## config.mk

```make
export PLATFORM = ihp-sg13g2
export DESIGN_NAME = aes_axi_stream_slave
export DESIGN_NICKNAME = d
export VERILOG_FILES = /design/src/rtl/aes_axi_stream_slave.sv
export SDC_FILE = /design/constraint.sdc
export NUM_CORES = 1
export LEC_CHECK = 0
export ABC_AREA = 1
export BUFFER_PORTS_ARGS = -buffer_cell sg13g2_buf_2
export CORE_MARGIN = 20
export CORE_UTILIZATION = 30
export DETAILED_ROUTE_END_ITERATION = 10
export PLACE_DENSITY_LB_ADDON = 0.3
export REMOVE_ABC_BUFFERS = 1
export SYNTH_ARGS = -nofsm -noshare
export SYNTH_HDL_FRONTEND = slang
export SYNTH_SLANG_ARGS = --single-unit
export TNS_END_PERCENT = 100
```

## constraint.sdc

```tcl
create_clock -name s00_axis_aclk -period 5.12 [get_ports s00_axis_aclk]
set_input_delay 0.256 -clock s00_axis_aclk [delete_from_list [all_inputs] [get_ports s00_axis_aclk]]
set_output_delay 0.256 -clock s00_axis_aclk [all_outputs]
set_load 0.01 [all_outputs]
```

## src/rtl/aes_axi_stream_slave.sv

```systemverilog
// AXI4-Stream slave: captures a command word, packs 4x32-bit words into 128-bit blocks for the AES input FIFO.
// Optional build macro AES_SLAVE_BYTE_SWAP_EN byte-reverses each data word before packing.
module aes_axi_stream_slave #(
    parameter int C_S_AXIS_TDATA_WIDTH = 32,
    parameter int FIFO_DATA_WIDTH      = 128,
    parameter int WORD_CNT_WIDTH       = 2
) (
    input  logic                              s00_axis_aclk,
    input  logic                              s00_axis_areset,
    input  logic                              s00_axis_tvalid,
    output logic                              s00_axis_tready,
    input  logic [C_S_AXIS_TDATA_WIDTH-1:0]   s00_axis_tdata,
    input  logic [C_S_AXIS_TDATA_WIDTH/8-1:0] s00_axis_tstrb,
    input  logic                              s00_axis_tlast,
    output logic [FIFO_DATA_WIDTH-1:0]        in_fifo_data,
    output logic                              in_fifo_write_tvalid,
    input  logic                              in_fifo_write_tready,
    output logic [C_S_AXIS_TDATA_WIDTH-1:0]   aes_cmd,
    output logic                              aes_cmd_valid,
    output logic                              axis_slave_done,
    output logic                              blk_short_err
);

    localparam logic [WORD_CNT_WIDTH-1:0] LAST_WORD =
        WORD_CNT_WIDTH'(FIFO_DATA_WIDTH / C_S_AXIS_TDATA_WIDTH - 1);

    typedef enum logic [1:0] {S_CMD, S_COLLECT, S_PUSH} state_t;

    state_t                            r_state;
    state_t                            w_next;
    logic [WORD_CNT_WIDTH-1:0]         r_word_cnt;
    logic [FIFO_DATA_WIDTH-1:0]        r_blk;
    logic                              r_blk_last;
    logic [C_S_AXIS_TDATA_WIDTH-1:0]   r_cmd;
    logic                              r_cmd_valid;
    logic                              r_done;
    logic                              r_short_err;

    logic                              w_hs;
    logic                              w_blk_end;
    logic                              w_bad_strb;
    logic [C_S_AXIS_TDATA_WIDTH-1:0]   w_word;

    assign s00_axis_tready      = (r_state != S_PUSH);
    assign in_fifo_write_tvalid = (r_state == S_PUSH);
    assign in_fifo_data         = r_blk;
    assign aes_cmd              = r_cmd;
    assign aes_cmd_valid        = r_cmd_valid;
    assign axis_slave_done      = r_done;
    assign blk_short_err        = r_short_err;

    assign w_hs       = s00_axis_tvalid && s00_axis_tready;
    assign w_blk_end  = (r_word_cnt == LAST_WORD) || s00_axis_tlast;
    assign w_bad_strb = (s00_axis_tstrb != '1);

`ifdef AES_SLAVE_BYTE_SWAP_EN
    assign w_word = {s00_axis_tdata[7:0], s00_axis_tdata[15:8],
                     s00_axis_tdata[23:16], s00_axis_tdata[31:24]};
`else
    assign w_word = s00_axis_tdata;
`endif

    always_comb begin
        w_next = r_state;
        case (r_state)
            S_CMD:     if (w_hs && !s00_axis_tlast) w_next = S_COLLECT;
            S_COLLECT: if (w_hs && w_blk_end)       w_next = S_PUSH;
            S_PUSH:    if (in_fifo_write_tready)    w_next = r_blk_last ? S_CMD : S_COLLECT;
            default:                                w_next = S_CMD;
        endcase
    end

    always_ff @(posedge s00_axis_aclk or posedge s00_axis_areset) begin
        if (s00_axis_areset) r_state <= S_CMD;
        else                 r_state <= w_next;
    end

    always_ff @(posedge s00_axis_aclk or posedge s00_axis_areset) begin
        if (s00_axis_areset) begin
            r_word_cnt  <= '0;
            r_blk       <= '0;
            r_blk_last  <= 1'b0;
            r_cmd       <= '0;
            r_cmd_valid <= 1'b0;
            r_done      <= 1'b0;
            r_short_err <= 1'b0;
        end else begin
            r_cmd_valid <= 1'b0;
            r_done      <= 1'b0;
            case (r_state)
                S_CMD: begin
                    if (w_hs) begin
                        r_cmd       <= s00_axis_tdata;
                        r_cmd_valid <= 1'b1;
                        r_short_err <= w_bad_strb;
                        r_word_cnt  <= '0;
                        r_blk       <= '0;
                        r_done      <= s00_axis_tlast;
                    end
                end
                S_COLLECT: begin
                    if (w_hs) begin
                        r_blk[C_S_AXIS_TDATA_WIDTH*r_word_cnt +: C_S_AXIS_TDATA_WIDTH] <= w_word;
                        r_word_cnt <= r_word_cnt + WORD_CNT_WIDTH'(1);
                        if (w_blk_end) r_blk_last <= s00_axis_tlast;
                        // Short final block keeps its zeroed upper slots; only the flag records it.
                        if (w_bad_strb || (s00_axis_tlast && r_word_cnt != LAST_WORD))
                            r_short_err <= 1'b1;
                    end
                end
                S_PUSH: begin
                    if (in_fifo_write_tready) begin
                        r_word_cnt <= '0;
                        r_blk      <= '0;
                        r_done     <= r_blk_last;
                    end
                end
                default: ;
            endcase
        end
    end

endmodule

```

# Word level (Yosys, flattened, before mapping)
# Cells that the tools add are included.
# word_totals
reg_bits	168
inputBits	41
wordCells	62
# classes
add_sub_neg	2
n_shift	2
muxes	23
n_reduce_logical	15
n_eq_ne	12
# ops
op	count
128-bit 2-to-1 mux	3
128-bit case mux with 3 select lines	1
128-bit bitwise mux	1
32-bit by 34-bit variable shift with 128-bit output, first input constant	1
32-bit by 34-bit indexed part select with 128-bit output	1
7-bit negator with 34-bit output	1
2-bit != test, second input constant	7
2-bit 2-to-1 mux	6
2-bit case mux with 3 select lines	2
1-bit 2-to-1 mux	8
4-bit AND reduction	2
3-bit AND reduction	2
2-bit equality test, second input constant	2
1-bit logical AND	4
4-bit != test, second input constant	1
1-bit case mux with 2 select lines	2
3-bit nonzero test	1
2-bit by 1-bit adder with 2-bit output, second input constant	1
2-bit by 1-bit equality test with 1-bit output, second input constant	1
2-bit logical NOT	1
1-bit logical OR	2
2-bit by 1-bit != test with 1-bit output, second input constant	1
2-bit AND reduction	1
2-bit nonzero test	1
1-bit logical NOT	1

# Depth between registers and ports, before layout
# Gate-level depths: netlist of run 1.
# depth
word_depth	6
ltp_mapped	9

# Least setup slack after synthesis of run 1
# Ideal clock, no wire load.
# synth_timing
path_type	reg2reg
from	register r_state[0]
to	register r_blk[25] (netlist: in_fifo_data[25])
arrival_ps	771
slack_ps	4231
path_buffers	3
synth_period_minus_slack_ps	889
stages_incl_launch_ff	10
cell_sequence	dfrbpq_1 > buf_8 > inv_4 > nand3_1 > nand2_2 > buf_8 > nand2_2 > buf_8 > nand2_2 > nand2_2
# synth_via
elab_chain_cells	4
# synth_rtl
item	line_no	source
start, declared	29	state_t r_state;
start signal, assigned	75	else r_state <= w_next;
2-bit != test	44	assign s00_axis_tready = (r_state != S_PUSH);
1-bit logical AND	52	assign w_hs = s00_axis_tvalid && s00_axis_tready;
2-bit != test (no source line)	--	
4-bit AND reduction (no source line)	--	
end signal, assigned by index	103	r_blk[C_S_AXIS_TDATA_WIDTH*r_word_cnt +: C_S_AXIS_TDATA_WIDTH] <= w_word;
end, declared	32	logic [FIFO_DATA_WIDTH-1:0] r_blk;
# Several ways; a longest one is shown, not always the timed one.
# A chain may end at the register's enable or synchronous reset.

# Worst setup path in the final report of run 1
# layout_timing
from	register r_state[1]
to	register r_blk[93] (netlist: in_fifo_data[93])
# Same word-level chain as after synthesis.

==> results of run 1 <==
==> where the power goes <==
group | switching [µW] | total, µW | internal, µW
logic | 796 | 1220 | 427
clock network | 446 | 1380 | 932
registers | 169 | 2490 | 2320
total | 1410 | 5090 | 3680
==> through the flow <==
stage	hold WS [ns]	std cells	instance area [µm²]
2_1_floorplan	0.2770	741	13660
3_3_place_gp	0.2763	1039	16190
3_5_place_dp	0.2782	1039	16190
4_1_cts	0.03075	1096	17740
5_1_grt	0.003101	1099	17790
6_report	0.06223	1099	17790
==> cells in the mapped netlist <==
cell | count | area (µm²)
nor2_2 | 30 | 326.6
inv_8 | 1 | 18.14
nand3_1 | 132 | 1198
nor3_1 | 1 | 9.072
o21ai_1 | 36 | 326.6
buf_1 | 6 | 43.55
nand2b_1 | 1 | 9.072
nand2_1 | 70 | 508.0
inv_1 | 42 | 228.6
nand4_1 | 1 | 10.89
a21oi_1 | 2 | 18.14
buf_16 | 1 | 45.36
nor2_1 | 6 | 43.55
inv_2 | 1 | 7.258
nand2_2 | 248 | 2700
buf_2 | 14 | 127.0
buf_8 | 24 | 566.1
inv_4 | 1 | 10.89
buf_4 | 7 | 101.6
a22oi_1 | 1 | 10.85
dfrbpq_1 | 168 | 8230
==> critical path: cells and delay by family, from the launching register on <==
| family | cells | cell delay [ns] |
|---|---|---|
| buf+inv | 6 | 1.11 |
| simple gates | 4 | 0.43 |
| flops | 1 | 0.29 |
==> area by class of cell <==
class,count,area share [%]
Clock buffer,49,8.457
Sequential cell,168,46.27
Inverter,45,1.489
Timing Repair Buffer,301,14.53
Multi-Input combinational cell,528,29.01
Clock inverter,8,0.2448
==> sequential cells by signal, summed over array words and instances (netlist names) <==
| name | cells |
|---|---|
| aes_cmd | 32 |
| aes_cmd_valid | 1 |
| axis_slave_done | 1 |
| blk_short_err | 1 |
| in_fifo_data | 128 |
| r_blk_last | 1 |
| r_state | 2 |
| r_word_cnt | 2 |
==> per-layer routing <==
metal / vias to the layer above / GRT usage (%) / share of wire, %
Metal1: 3263 / - / -
Metal2: 2752 / 15.13 / 52
Metal3: 25 / 11.28 / 47
Metal4: 0 / 0 / 0.51
Metal5: - / 0 / 0
==> final timing paths <==
kind,start,to
max,r_state[1],in_fifo_data[93]
min,in_fifo_write_tready,r_state[1]
max reg2reg,r_state[1],in_fifo_data[93]
min reg2reg,in_fifo_data[86],in_fifo_data[86]
max in group asynchronous,s00_axis_areset,in_fifo_data[127]
min in group asynchronous,s00_axis_areset,aes_cmd[9]
==> cells by family (layout without fill, tap and decap cells) <==
| family | after synthesis | count (layout) | synth area share (%) |
|---|---|---|---|
| AOI/OAI and AO/OA | 39 | 39 | 2.446 |
| buffers and inverters | 97 | 403 | 7.900 |
| DFF | 168 | 168 | 56.61 |
| and+or+nand+nor | 489 | 489 | 33.05 |
==> what timing repair did <==
item / 4_1_cts / 5_1_grt
gates resized for setup: 0 / 0
endpoints found under the hold margin: 0 / 3
hold buffers: 0 / 3
==> flow_summary_export.csv, run 1 <==
group,metric,value,unit
die,initial_core_util,30.69,%
job,maxCapViolCount,0,
critical_path,worst_setup_path_end_kind,"flop",
die,core,0.04737,mm²
critical_path,worstPathArrival,2.19,ns
final_layout,final_cell_mix,"nand2_2 (248), buf_2 (205), dfrbpq_1 (168), nand3_1 (132), buf_1 (93)",
sta,worst_pin_slew,0.2951,ns
final_layout,fin_nets,1134,
sta,fmax,518.0,MHz
sta,finalClockSkew,0.02398,ns
detailed_routing,wl_metal4,171,µm
critical_path,crit_slowest_cell,"dfrbpq_1",
worst_hold_path,hp-class,"primary input to flop",
yosys,synth.yosys.seq_area_share,56.61,%
die,io_pins,206,
detailed_routing,first_iter_violations,193,
final_layout,fin_util,37.55,%
placed_design,post-place-ws,3.178,ns
outcome,outcome,"finished, violations left",
worst_hold_path,hold_depth,2,
global_route,grt_use_total,6.513,%
clock_network,clkSinkCount,168,
detailed_routing,route.metal3.wl,15690,µm
yosys,syn_area,0.01454,mm²
global_route,first_global_vias,6756,
final_layout,final_common_cell,"nand2_2",
sta,fin_ws,3.189,ns
yosys,ys_warn_count,1,
detailed_routing,postRouteAntennaNets,0,
die,die_h,260.1,µm
sta,slew_headroom,88.23,%
sta,finalHoldViolations,0,
global_route,grt_overflow,0,
global_route,grt_pass1_wl,50470,µm
pwr,vdd_ir_drop_max,4.731,mV
pwr,power_per_cell_area,286.2,mW/mm²
sta,layout_min_cycle_time,1.931,ns
critical_path,crit_chain,"nand3_1 > nand2_2 > buf_1 > buf_1 > buf_1 > buf_1 > buf_1 > buf_1 > nand3_1 > nand2_2",
critical_path,crit_type,"flop to flop",
global_route,antenna_found_initial,0,
final_layout,multiInputGateArea,0.005160,mm²
final_layout,drive_above_1_share,48.68,%
critical_path,reg2regPathDepth,10,
critical_path,cpMostUsedCell,"buf_1",
yosys,ys_ff_latch,168,
detailed_routing,wl_per_cell,30.26,µm
final_layout,regArea,0.008230,mm²
pwr,power,5090,µW
placed_design,hpwl,26370,µm
clock_network,cts_root_buf,"buf_8",
placed_design,port_buffers,205,
clock_network,cts_setup_buffers,0,
clock_network,clk_latency,0.38,ns
critical_path,cp.required,5.38,ns
yosys,synth_cell_types,21,
sta,fin_tns_setup,0,ns
detailed_routing,vias,6040,
yosys,syn_inst,793,
final_layout,syn2layout_area_growth,22.34,%
outcome,violations,"fanout limit",
die,fp.dieW,260.1,µm
critical_path,r2r_slack,3.19,ns
critical_path,crit_fanout,8,
clock_network,htreeDepth,5,
yosys,synth_area_per_cell,18.33,µm²
detailed_routing,wl_metal2,17400,µm
die,die_area,0.06767,mm²
placed_design,gp_congestion,0.5627,
clock_network,cts.reportedPaths.clkPinSlew,0.03,ns
detailed_routing,dr.pass1.iters,4,
clock_network,cts_buffers,49,
die,rows,57,
global_route,grt_max_degree,17,
clock_network,cts_tree,"built",
final_layout,final.fill_count,3029,
clock_network,clk_path_buf_depth,3,
sta,drv_fanout,1,
sta,rsz0062_at_grt,"no",
critical_path,critPathLaunchType,"flop",
sta,finalCritPeriodShare,37.71,%
final_layout,antennaDiodeCount,0,
die,tapCellCount,0,
detailed_routing,drc_errors,0,
sta,final_max_slew_viol_count,0,
critical_path,critPathMaxStageDelay,0.29,ns
detailed_routing,wirelength,33250,µm
pwr,total_leakage_power,1.961,µW
detailed_routing,via_per_inst,5.496,
sta,setup_viol_count_final,0,
(Power assumes the default switching activity.)
==> run 2: changes to the inputs <==
==> constraint.sdc (replaced) <==
create_clock -name s00_axis_aclk -period 2 [get_ports s00_axis_aclk]
set_input_delay 0.1 -clock s00_axis_aclk [delete_from_list [all_inputs] [get_ports s00_axis_aclk]]
set_output_delay 0.1 -clock s00_axis_aclk [all_outputs]
set_load 0.01 [all_outputs]
==> run 2 against run 1 <==
Net effect: the flow still finishes with violations (fanout limit); worst setup slack got worse by 2.6 ns; final cell count rose by 4.9%; worst hold slack got worse by 0.041 ns; non-clock buffer count rose by 54; critical path type unchanged; critical endpoint is now in_fifo_data[100]; largest cell class unchanged; largest power group unchanged.
==> flow_summary_export.csv, run 2 (same netlist as run 1, synthesis figures left out) <==
group,metric,value,unit
global_route,grt_use_total,6.901,%
critical_path,worstPathArrival,1.67,ns
die,io_pins,206,
die,core,0.04737,mm²
detailed_routing,wl_metal4,133,µm
sta,fin_tns_setup,0,ns
pwr,power,13230,µW
die,initial_core_util,30.69,%
sta,worst_pin_slew,0.3126,ns
critical_path,setup.worst_path.end,"in_fifo_data[100]",
detailed_routing,route.metal3.wl,16840,µm
clock_network,cts.reportedPaths.clkPinSlew,0.03,ns
critical_path,crit_fanout,8,
final_layout,regArea,0.008230,mm²
detailed_routing,first_iter_violations,212,
die,die_h,260.1,µm
worst_hold_path,hp-class,"primary input to flop",
placed_design,dp_cells,1057,
critical_path,startpoint,"r_state[1]",
sta,finalCritPeriodShare,71.16,%
critical_path,r2r-end,"in_fifo_data[100]",
final_layout,final.fill_count,2974,
final_layout,syn2layout_area_growth,27.83,%
sta,layout_min_cycle_time,1.423,ns
placed_design,port_buffers,205,
critical_path,critPathMaxStageDelay,0.29,ns
clock_network,cts_root_buf,"buf_8",
detailed_routing,wl_per_cell,30.65,µm
sta,rsz0062_at_grt,"no",
final_layout,drive_above_1_share,48.57,%
critical_path,reg2regPathDepth,7,
detailed_routing,wirelength,35340,µm
critical_path,critPathLaunchType,"flop",
final_layout,stdcell_area,0.01858,mm²
detailed_routing,via_per_inst,5.539,
global_route,grt_max_degree,17,
critical_path,worst_setup_path_end_kind,"flop",
sta,finalClockSkew,0.004785,ns
detailed_routing,vias,6387,
pwr,vdd_ir_drop_max,24.57,mV
placed_design,dpl_cell_area,0.01640,mm²
detailed_routing,wl_metal2,18360,µm
detailed_routing,postRouteAntennaNets,0,
clock_network,cts_resized,0,
global_route,first_global_vias,7065,
clock_network,cts_setup_buffers,0,
sta,hold_slack,0.02165,ns
final_layout,multiInputGateArea,0.005160,mm²
die,rows,57,
die,die_area,0.06767,mm²
clock_network,cts_buffers,49,
die,tapCellCount,0,
sta,setup_viol_count_final,0,
clock_network,clk_path_buf_depth,3,
clock_network,clk_latency,0.37,ns
final_layout,fin_nets,1188,
detailed_routing,drc_errors,0,
final_layout,final_common_cell,"nand2_2",
placed_design,gp_congestion,0.5585,
outcome,outcome,"finished, violations left",
critical_path,r2r-start,"r_state[1]",
sta,fmax,702.7,MHz
final_layout,antennaDiodeCount,0,
sta,final_max_slew_viol_count,0,
global_route,grt_pass1_wl,53390,µm
critical_path,cp.required,2.25,ns
job,maxCapViolCount,0,
pwr,total_leakage_power,1.931,µW
final_layout,largest_reg_flops,128,
sta,drv_fanout,1,
critical_path,crit_chain,"nand3_1 > nand2_2 > buf_1 > buf_1 > buf_1 > nand3_1 > nand2_2",
placed_design,hpwl,27440,µm
clock_network,htreeDepth,5,
clock_network,clkSinkCount,168,
critical_path,crit_type,"flop to flop",
global_route,antenna_found_initial,0,
sta,finalHoldViolations,0,
outcome,violations,"fanout limit",
final_layout,final_cells,1153,
pwr,power_per_cell_area,711.8,mW/mm²
critical_path,r2r_slack,0.58,ns
clock_network,cts_tree,"built",
sta,slew_headroom,87.53,%
final_layout,final_cell_mix,"nand2_2 (248), buf_2 (227), dfrbpq_1 (168), nand3_1 (132), buf_1 (86)",
detailed_routing,dr.pass1.iters,4,
global_route,grt_overflow,0,
die,fp.dieW,260.1,µm
critical_path,crit_slowest_cell,"dfrbpq_1",
critical_path,cpMostUsedCell,"buf_1",
## run 2: power breakdown
group          switching, µW  total, µW  internal (µW)
clock                   1150       3540           2380
combinational           2110       3320           1210
sequential               438       6370           5930
total                   3700      13200           9530
## run 2: routing by layer
metal / global-route usage (%) / part of all wire (%)
Metal2: 16.04 / 52
Metal3: 11.94 / 48
Metal4: 0 / 0.38
Metal5: 0 / 0.025
## run 2: timing repair
action / CTS / global route
endpoints found under the hold margin: 40 / 0
endpoints found under the setup margin: 0 / 0
hold buffers: 39 / 0
## run 2: through the flow
stage	util, %	worst slack [ns]
after floorplan	-	-1.164
after detailed placement	34.62	0.5909
after global placement	34.62	0.6220
final	39.24	0.5769
after global routing	39.24	0.4481
after CTS	39.24	0.5860
## run 2: final cells by class
cell class,count,area share [%]
Inverter,45,1.425
Clock inverter,8,0.2343
Sequential cell,168,44.28
Timing Repair Buffer,355,18.20
Clock buffer,49,8.093
Multi-Input combinational cell,528,27.77
## run 2: how the worst min path moves through the flow
| stage | startpoint | to | slack [ns] | cells after the start |
|---|---|---|---|---|
| finish | s00_axis_tstrb[2] | blk_short_err | 0.02 | 6 |
| global route | s00_axis_tstrb[2] | blk_short_err | 0.02 | 6 |
| CTS | s00_axis_tstrb[2] | blk_short_err | 0.004 | 6 |
| detailed placement | in_fifo_write_tready | r_state[1] | 0.28 | 2 |
| global placement | in_fifo_data[1] | in_fifo_data[1] | 0.28 | 2 |
| floorplan | in_fifo_write_tready | r_state[1] | 0.18 | 1 |
## run 2: critical path, delay by kind of cell, from the launching register on
kind,cells,cell delay (ns)
buffers and inverters,3,0.60
flip-flops,1,0.29
AND/OR/NAND/NOR,4,0.42
==> run 3: changes to the inputs <==
==> constraint.sdc (replaced) <==
create_clock -name s00_axis_aclk -period 1.3 [get_ports s00_axis_aclk]
set_input_delay 0.065 -clock s00_axis_aclk [delete_from_list [all_inputs] [get_ports s00_axis_aclk]]
set_output_delay 0.065 -clock s00_axis_aclk [all_outputs]
set_load 0.01 [all_outputs]
==> run 3 against run 2 <==
Net effect: worst hold slack gained 0.12 ns; the flow still finishes with violations (fanout limit); largest cell class unchanged; utilization is 1.5 points higher; global-route usage grew 0.067 points; critical path type is now primary input to flop; largest power group unchanged.
==> flow_summary_export.csv, run 3 (same netlist as run 1, synthesis figures left out) <==
group,metric,value,unit
critical_path,crit_fanout,1,
placed_design,port_buffers,205,
die,core,0.04737,mm²
die,die_h,260.1,µm
detailed_routing,wirelength,35740,µm
critical_path,r2r-end,"in_fifo_data[86]",
sta,finalCritPeriodShare,92.33,%
pwr,vdd_ir_drop_max,45.07,mV
detailed_routing,wl_per_cell,30.55,µm
die,initial_core_util,30.69,%
clock_network,clk_latency,0.37,ns
sta,layout_min_cycle_time,1.200,ns
critical_path,r2r_slack,0.11,ns
critical_path,cp.required,1.55,ns
sta,worst_pin_slew,0.3433,ns
global_route,use_metal3,11.99,%
sta,drv_fanout,1,
sta,fmax,833.1,MHz
die,io_pins,206,
detailed_routing,postRouteAntennaNets,0,
final_layout,final_cells,1170,
global_route,grt_pass1_wl,53500,µm
die,rows,57,
outcome,outcome,"finished, violations left",
outcome,violations,"fanout limit",
final_layout,largest_reg_flops,128,
sta,slew_headroom,86.31,%
final_layout,fin_util,40.70,%
detailed_routing,first_iter_violations,225,
clock_network,cts_root_buf,"buf_8",
final_layout,final_cell_mix,"nand2_2 (248), buf_2 (228), dfrbpq_1 (168), nand3_1 (132), nand2_1 (70)",
placed_design,hpwl,28040,µm
global_route,grt_max_degree,17,
critical_path,reg2regPathDepth,6,
pwr,power_per_cell_area,1085,mW/mm²
clock_network,cts.reportedPaths.clkPinSlew,0.03,ns
sta,finalHoldViolations,0,
sta,final_max_slew_viol_count,0,
die,tapCellCount,0,
sta,setup_viol_count_final,0,
detailed_routing,via_per_inst,5.468,
global_route,grt.metal4_usage,0,%
final_layout,multiInputGateArea,0.005160,mm²
final_layout,antennaDiodeCount,0,
pwr,total_leakage_power,1.906,µW
final_layout,final.fill_count,2928,
final_layout,drive_above_1_share,51.62,%
global_route,first_global_vias,7109,
detailed_routing,vias,6398,
critical_path,critPathLaunchType,"primary input",
global_route,busiest_layer,"Metal2",
critical_path,r2r-start,"r_state[1]",
critical_path,worstPathArrival,1.46,ns
critical_path,worst_setup_path_end_kind,"flop",
detailed_routing,drc_errors,0,
final_layout,syn2layout_area_growth,32.58,%
clock_network,clk_path_buf_depth,3,
worst_hold_path,hp-class,"primary input to asynchronous set/reset pin",
global_route,grt_use_total,6.968,%
job,maxCapViolCount,0,
global_route,grt_overflow,0,
clock_network,htreeDepth,5,
clock_network,cts_buffers,49,
final_layout,regArea,0.008230,mm²
final_layout,final_common_cell,"nand2_2",
detailed_routing,dr.pass1.iters,4,
final_layout,fin_nets,1205,
global_route,antenna_found_initial,0,
clock_network,clkSinkCount,168,
sta,finalClockSkew,0.004567,ns
die,die_area,0.06767,mm²
clock_network,cts_tree,"built",
die,fp.dieW,260.1,µm
placed_design,gp_congestion,0.5597,
placed_design,dp_cells,1071,
global_route,use_metal2,16.28,%
sta,rsz0062_at_grt,"no",
critical_path,crit_type,"primary input to flop",
[run 3: cell count changes in the layout (fill, tap and decap cells not counted)]
cell and change:
dlygate4sd3_1 +1, buf_1 -28, buf_2 +1, buf_8 +27, buf_4 +16
[run 3: how the worst max path moves through the flow]
stage,start,to,depth (start not counted)
6_report,s00_axis_tstrb[0],blk_short_err,9
5_1_grt,r_state[1],in_fifo_data[27],8
4_1_cts,r_state[1],in_fifo_data[120],6
3_5_place_dp,r_state[1],in_fifo_data[110],7
3_3_place_gp,r_state[1],in_fifo_data[120],6
2_1_floorplan,s00_axis_areset,aes_cmd[0],1
[run 3: power breakdown]
group	internal (µW)	total, µW	switching (µW)
logic	2360	5670	3310
registers	9130	9810	679
clock network	3670	5430	1760
total	15200	20900	5760
[run 3: area by class of cell]
| type | count | share of cell area (%) |
|---|---|---|
| Sequential cell | 168 | 42.70 |
| Multi-Input combinational cell | 528 | 26.77 |
| Timing Repair Buffer | 372 | 21.13 |
| Clock buffer | 49 | 7.803 |
| Inverter | 45 | 1.374 |
| Clock inverter | 8 | 0.2259 |
[run 3: what timing repair did]
| action | 4_1_cts | 5_1_grt |
|---|---|---|
| setup endpoints to repair | 0 | 1 |
| setup buffers | 0 | 2 |
| hold buffers | 40 | 0 |
| gates resized for setup | 0 | 0 |
| endpoints found under the hold margin | 142 | 0 |
[run 3: metal layers]
layer	part of all wire (%)	routed length (µm)	vias up
Metal5	0	0	-
Metal4	0.47	168	0
Metal3	47	16890	31
Metal2	52	18680	2957
Metal1	-	-	3410
[run 3: critical path: stages]
cell and delay [ns]:
dlygate4sd3_1 0.35, buf_2 0.07, nand2_1 0.04, dlygate4sd3_1 0.38
nor2_1 0.05, dlygate4sd3_1 0.37, nand2_1 0.05, nand2_1 0.04
nand2_1 0.04
[run 3: stage by stage]
step                      setup slack [ns]  setup TNS [ns]  area, µm²  total power [µW]  hold slack (ns)
after floorplan                     -1.829         -432.11      13660             12250           0.1471
after global placement             0.08712               0      17040             15500           0.2569
after detailed placement           0.09603               0      17040             15570           0.2573
after CTS                          0.07667               0      19240             21110           0.1263
after global routing               0.03261               0      19280             21940           0.1467
final                              0.09966               0      19280             20910           0.1449
